## config.mk

```make
export PLATFORM = asap7
export DESIGN_NAME = sym_stats_collector
export DESIGN_NICKNAME = d
export VERILOG_FILES = /design/src/rtl/sym_stats_collector.sv
export SDC_FILE = /design/constraint.sdc
export NUM_CORES = 1
export LEC_CHECK = 0
export BUFFER_PORTS_ARGS = -buffer_cell BUFx2_ASAP7_75t_R
export CAP_MARGIN = 10
export CORE_MARGIN = 1.5
export CORE_UTILIZATION = 50
export CORNER = WC
export CTS_CLUSTER_SIZE = 20
export DETAILED_ROUTE_END_ITERATION = 8
export GPL_TIMING_DRIVEN = 0
export HOLD_SLACK_MARGIN = 5.0
export PLACE_DENSITY = 0.8
export SLEW_MARGIN = 20
export SYNTH_ARGS = -nofsm -noshare
export SYNTH_HDL_FRONTEND = slang
export SYNTH_SLANG_ARGS = --single-unit
```

## constraint.sdc

```tcl
# times in ps, capacitances in fF
create_clock -name clk -period 3860 [get_ports clk]
set_clock_uncertainty 10 [all_clocks]
set_input_delay 772 -clock clk [delete_from_list [all_inputs] [get_ports clk]]
set_output_delay 772 -clock clk [all_outputs]
set_load 2 [all_outputs]
```

## src/rtl/sym_stats_collector.sv

```systemverilog
// rtl/sym_stats_collector.sv - saturating statistics over the symmetry detector result stream
module sym_stats_collector #(
  parameter int WORD_W     = 8,
  parameter int MM_W       = 3,
  parameter int CNT_W      = 16,
  parameter int RUN_W      = 8,
  parameter int RUN_THRESH = 4
) (
  input  logic             clk,
  input  logic             rst,
  input  logic             in_valid,
  output logic             in_ready,
  input  logic             in_sym,
  input  logic [MM_W-1:0]  in_mismatch,
  input  logic             clear,
  input  logic             freeze,
  input  logic [3:0]       rd_sel,
  output logic [CNT_W-1:0] rd_data,
  output logic             streak_flag
);

  localparam int HALF  = WORD_W / 2;
  localparam int NBINS = HALF + 1;
  localparam logic [MM_W-1:0]  MM_MAX = MM_W'(HALF);
  localparam logic [RUN_W-1:0] THRESH = RUN_W'(RUN_THRESH);

  typedef enum logic [1:0] {S_RUN, S_HOLD, S_CLR} state_t;

  state_t state, state_nxt;

  logic [CNT_W-1:0] total_cnt, sym_cnt, err_cnt;
  logic [CNT_W-1:0] hist [NBINS];
  logic [RUN_W-1:0] cur_run, max_run, cur_run_nxt;
  logic [CNT_W-1:0] rd_mux;
  logic             accept, malformed;

  function automatic logic [CNT_W-1:0] sat_inc(input logic [CNT_W-1:0] v);
    return (v == '1) ? v : v + CNT_W'(1);
  endfunction

  always_ff @(posedge clk or posedge rst) begin
    if (rst) state <= S_RUN;
    else     state <= state_nxt;
  end

  always_comb begin
    state_nxt = state;
    case (state)
      S_RUN:   if (clear) state_nxt = S_CLR; else if (freeze) state_nxt = S_HOLD;
      S_HOLD:  if (clear) state_nxt = S_CLR; else if (!freeze) state_nxt = S_RUN;
      S_CLR:   state_nxt = freeze ? S_HOLD : S_RUN;
      default: state_nxt = S_RUN;
    endcase
  end

  // clear and freeze outrank a pending beat combinationally, so neither can sneak one in
  assign in_ready  = (state == S_RUN) && !clear && !freeze && !rst;
  assign accept    = in_valid && in_ready;
  assign malformed = (in_mismatch > MM_MAX) || (in_sym != (in_mismatch == '0));

  always_comb begin
    cur_run_nxt = cur_run;
    if (accept) begin
      if (malformed || !in_sym)  cur_run_nxt = '0;
      else if (cur_run != '1)    cur_run_nxt = cur_run + RUN_W'(1);
    end
  end

  always_ff @(posedge clk or posedge rst) begin
    if (rst) begin
      total_cnt   <= '0;
      sym_cnt     <= '0;
      err_cnt     <= '0;
      cur_run     <= '0;
      max_run     <= '0;
      streak_flag <= 1'b0;
      for (int b = 0; b < NBINS; b++) hist[b] <= '0;
    end else if (clear) begin
      total_cnt   <= '0;
      sym_cnt     <= '0;
      err_cnt     <= '0;
      cur_run     <= '0;
      max_run     <= '0;
      streak_flag <= 1'b0;
      for (int b = 0; b < NBINS; b++) hist[b] <= '0;
    end else if (accept) begin
      total_cnt   <= sat_inc(total_cnt);
      cur_run     <= cur_run_nxt;
      streak_flag <= (cur_run_nxt >= THRESH);
      if (malformed) begin
        err_cnt <= sat_inc(err_cnt);
      end else begin
        for (int b = 0; b < NBINS; b++)
          if (in_mismatch == MM_W'(b)) hist[b] <= sat_inc(hist[b]);
        if (in_sym) begin
          sym_cnt <= sat_inc(sym_cnt);
          if (cur_run_nxt > max_run) max_run <= cur_run_nxt;
        end
      end
    end
  end

  always_comb begin
    rd_mux = '0;
    case (rd_sel)
      4'd0:    rd_mux = total_cnt;
      4'd1:    rd_mux = sym_cnt;
      4'd7:    rd_mux = CNT_W'(cur_run);
      4'd8:    rd_mux = CNT_W'(max_run);
      4'd9:    rd_mux = err_cnt;
      default: rd_mux = '0;
    endcase
    for (int b = 0; b < NBINS; b++)
      if (rd_sel == 4'(2 + b)) rd_mux = hist[b];
  end

  // readout runs in every state so a frozen snapshot can be swept
  always_ff @(posedge clk or posedge rst) begin
    if (rst) rd_data <= '0;
    else     rd_data <= rd_mux;
  end

endmodule

```

==> reports/qor.yml <==
routing:
  viasPerCell: 7.899
  antenna_left: 0
  drt-wirelength-per-cell_um: 2.527
  drt_drc_violations_left: 0
  wl_m3_um: 1638
  drt_wl_total_um: 3273
  dr_wl_m4_um: 483
  first_pass_iters: 4
  wl_m2_um: 1081
  vias: 10230
  drt_iter0_markers: 362
placed_design:
  gp_congestion: 0.6454
  io_buffer_count: 28
  dpl.hpwl_um: 2519
  dpl-instance-area_um2: 154.5
timing:
  fin_setup_tns_ps: 0
  tightestPinTransition_ps: 156.0
  rsz0062_at_grt: "false"
  relSlewSlack_pct: 51.24
  hold_viol: 0
  fmax_ghz: 0.5730
  finalCriticalPeriod_ps: 1745
  timing.final.crit_share_pct: 45.22
  slew_viol_final: 0
  finalSetupViolations: 0
power:
  max-vdd-ir-drop_uv: 340.4
  power_density_nw_per_um2: 422.6
  p_leak_nw: 1711
global_routing:
  grt_max_degree: 31
  overflow: 0
  grt_pass1_wl_um: 5016
  grtUsageTotal_pct: 10.22
  grt_pass1_vias: 9045
worst_setup_path:
  crit_chain: "BUFx2 > INVx4 > BUFx16f > AND4x1 > BUFx2"
  cpPeakStageDelay_ps: 50
  start_kind: "primary input"
  critical_path_class: "in -> out"
  path_max_fanout: 27
  crit_required_ps: 3078
  slowest_stage: "AND4x1"
  path_common_cell: "BUFx2"
  cp.arrival_ps: 963
  cp-end-kind: "output port"
clock_network:
  insertion_delay_ps: 129
  holdBufCountCts: 0
  cts_buffer_depth: 2
  cts_sinks: 163
  cts-root-buf: "BUFx4"
  cts_buffers: 17
  ctsHtreeMaxLevel: 4
  cts_tree: "built"
  path_clk_slew_ps: 25
  cts_setup_buffers: 0
  cts_resized: 0
die:
  num_rows: 61
  fp.dieW_um: 19.73
  pin_count: 31
  die_h_um: 19.73
  core_um2: 274.8
  start_util_pct: 50.92
  die_area_um2: 389.2
synthesis:
  ys_warn_count: 1
  synthCells: 945
  ys.flop_type: "DFFASRHQNx1"
  netlist_area_um2: 139.9
  yosys_register_bits: 163
  yosysSeqAreaShare_pct: 44.16
  syn_area_per_cell_um2: 0.1481
  yosysUniqueCellTypes: 44
  ys_async_sr_fraction_pct: 100.0
cells_and_area:
  syn_to_final_growth_pct: 14.34
  final_cell_mix: "163 x DFFASRHQNx1, 163 x TIEHIx1, 75 x INVx1"
  diodes: 0
  design_area_um2: 160.0
  final_nets: 1173
  drive_gt1_share_pct: 28.73
  fillers: 1359
min_path:
  hp-class: "reg -> reg"
status:
  status: "finished clean"
job:
  maxCapViolCount: 0
==> per-layer routing <==
layer | up-vias | global-route usage [%] | share of wire [%]
M2 | 5678 | 23.83 | 33
M1 | 3636 | - | -
M7 | - | 0 | 0
M5 | 2 | 1.958 | 2.0
M4 | 63 | 3.532 | 15
M3 | 850 | 20.70 | 50
M6 | 0 | 0 | 0.061
==> worst max-delay path, delay by kind of cell <==
| family | cells | cell delay [ps] |
|---|---|---|
| buffers and inverters | 4 | 138 |
| AND/OR/NAND/NOR | 1 | 50 |
==> path summary, 6_finish.rpt <==
| path | startpoint | cells past startpoint | to | slack [ps] |
|---|---|---|---|---|
| max in group asynchronous | rst | 5 | hist[44]$_DFFE_PP0P_ | 3017 |
| min | hist[15]$_DFFE_PP0P_ | 1 | hist[15]$_DFFE_PP0P_ | 86 |
| max | rst | 5 | in_ready | 2115 |
| min reg2reg | hist[15]$_DFFE_PP0P_ | 1 | hist[15]$_DFFE_PP0P_ | 86 |
| max reg2reg | cur_run[1]$_DFFE_PP0P_ | 9 | max_run[7]$_DFFE_PP0P_ | 3109 |
| min in group asynchronous | rst | 2 | streak_flag$_DFFE_PP0P_ | 648 |
==> cell families (layout without fill, tap and decap cells) <==
family          Yosys count  after routing  synth area share, %
buf+inv                 124            190                5.168
simple gates            377            377                25.15
compound gates          227            227                19.46
flops                   163            163                44.16
other cells               1            163              0.03126
xor+xnor                 50             50                5.751
fa+ha+maj                 3              3               0.2813
==> state kept, by name (all words and copies together) (netlist names) <==
| name | cells |
|---|---|
| rd_data | 16 |
| hist | 80 |
| streak_flag | 1 |
| max_run | 8 |
| total_cnt | 16 |
| sym_cnt | 16 |
| cur_run | 8 |
| state | 2 |
| err_cnt | 16 |
==> layout make-up <==
cell class	instances	area (um2)	share of cell area [%]
timing repair buffer	34	3.907	2.442
tap	122	3.558	2.223
buffer	48	3.907	2.442
inverter	76	3.368	2.105
multi-input combinational	657	70.87	44.30
tie	163	7.130	4.456
clock buffer	23	4.447	2.779
sequential	163	61.79	38.62
clock inverter	9	1.021	0.6379
==> per-stage QoR <==
step | hold WS, ps | power [W] | cells | util, % | setup slack [ps]
6_report | 85.95 | 0.00006761 | 1295 | 58.22 | 2115
5_1_grt | 88.46 | 0.00006933 | 1295 | 58.22 | 2106
4_1_cts | 85.17 | 0.00006753 | 1295 | 58.22 | 2112
3_5_place_dp | 84.82 | 0.00003313 | 1263 | 56.23 | 2113
3_3_place_gp | 83.57 | 0.00003255 | 1257 | 55.54 | 1037
2_1_floorplan | 75.86 | 0.00003104 | 1107 | - | 1327
==> report_power, final <==
part | internal, W | total (W) | leakage [nW] | switching [W]
clock | 0.0000195 | 0.0000349 | 103 | 0.0000153
combinational | 0.00000267 | 0.00000903 | 1310 | 0.00000505
sequential | 0.0000226 | 0.0000237 | 296 | 0.000000766
==> synth_stat cells, types with 2 or more instances <==
cell / instances / area share, %
AND3x1: 50 / 3.1
OR4x1: 43 / 3.1
OA211x2: 19 / 1.6
AO22x1: 3 / 0.28
OR3x1: 67 / 4.2
XNOR2x1: 2 / 0.25
AOI21x1: 15 / 1.3
XOR2x2: 25 / 2.9
OA21x2: 28 / 2.0
AND4x1: 5 / 0.36
NOR2x2: 2 / 0.21
BUFx6f: 4 / 0.42
OAI22x1: 39 / 4.1
DFFASRHQNx1: 163 / 44
MAJx2: 3 / 0.28
OAI21x1: 45 / 3.8
BUFx2: 38 / 2.0
BUFx3: 5 / 0.31
OR5x2: 5 / 0.47
AND2x2: 55 / 3.4
OR2x4: 2 / 0.17
AO21x1: 40 / 2.5
OR3x2: 4 / 0.29
NOR2x1: 33 / 2.1
INVx1: 76 / 2.4
AO32x1: 9 / 0.75
OA222x2: 8 / 1.0
OA22x2: 12 / 1.3
OR5x1: 15 / 1.3
XNOR2x2: 23 / 2.6
NAND2x1: 54 / 3.4
NOR3x1: 3 / 0.34
AOI211x1: 2 / 0.25
OR2x2: 32 / 2.0
AO221x1: 5 / 0.52
AND5x1: 3 / 0.25
No activity file was read; power rests on OpenSTA's default activity.
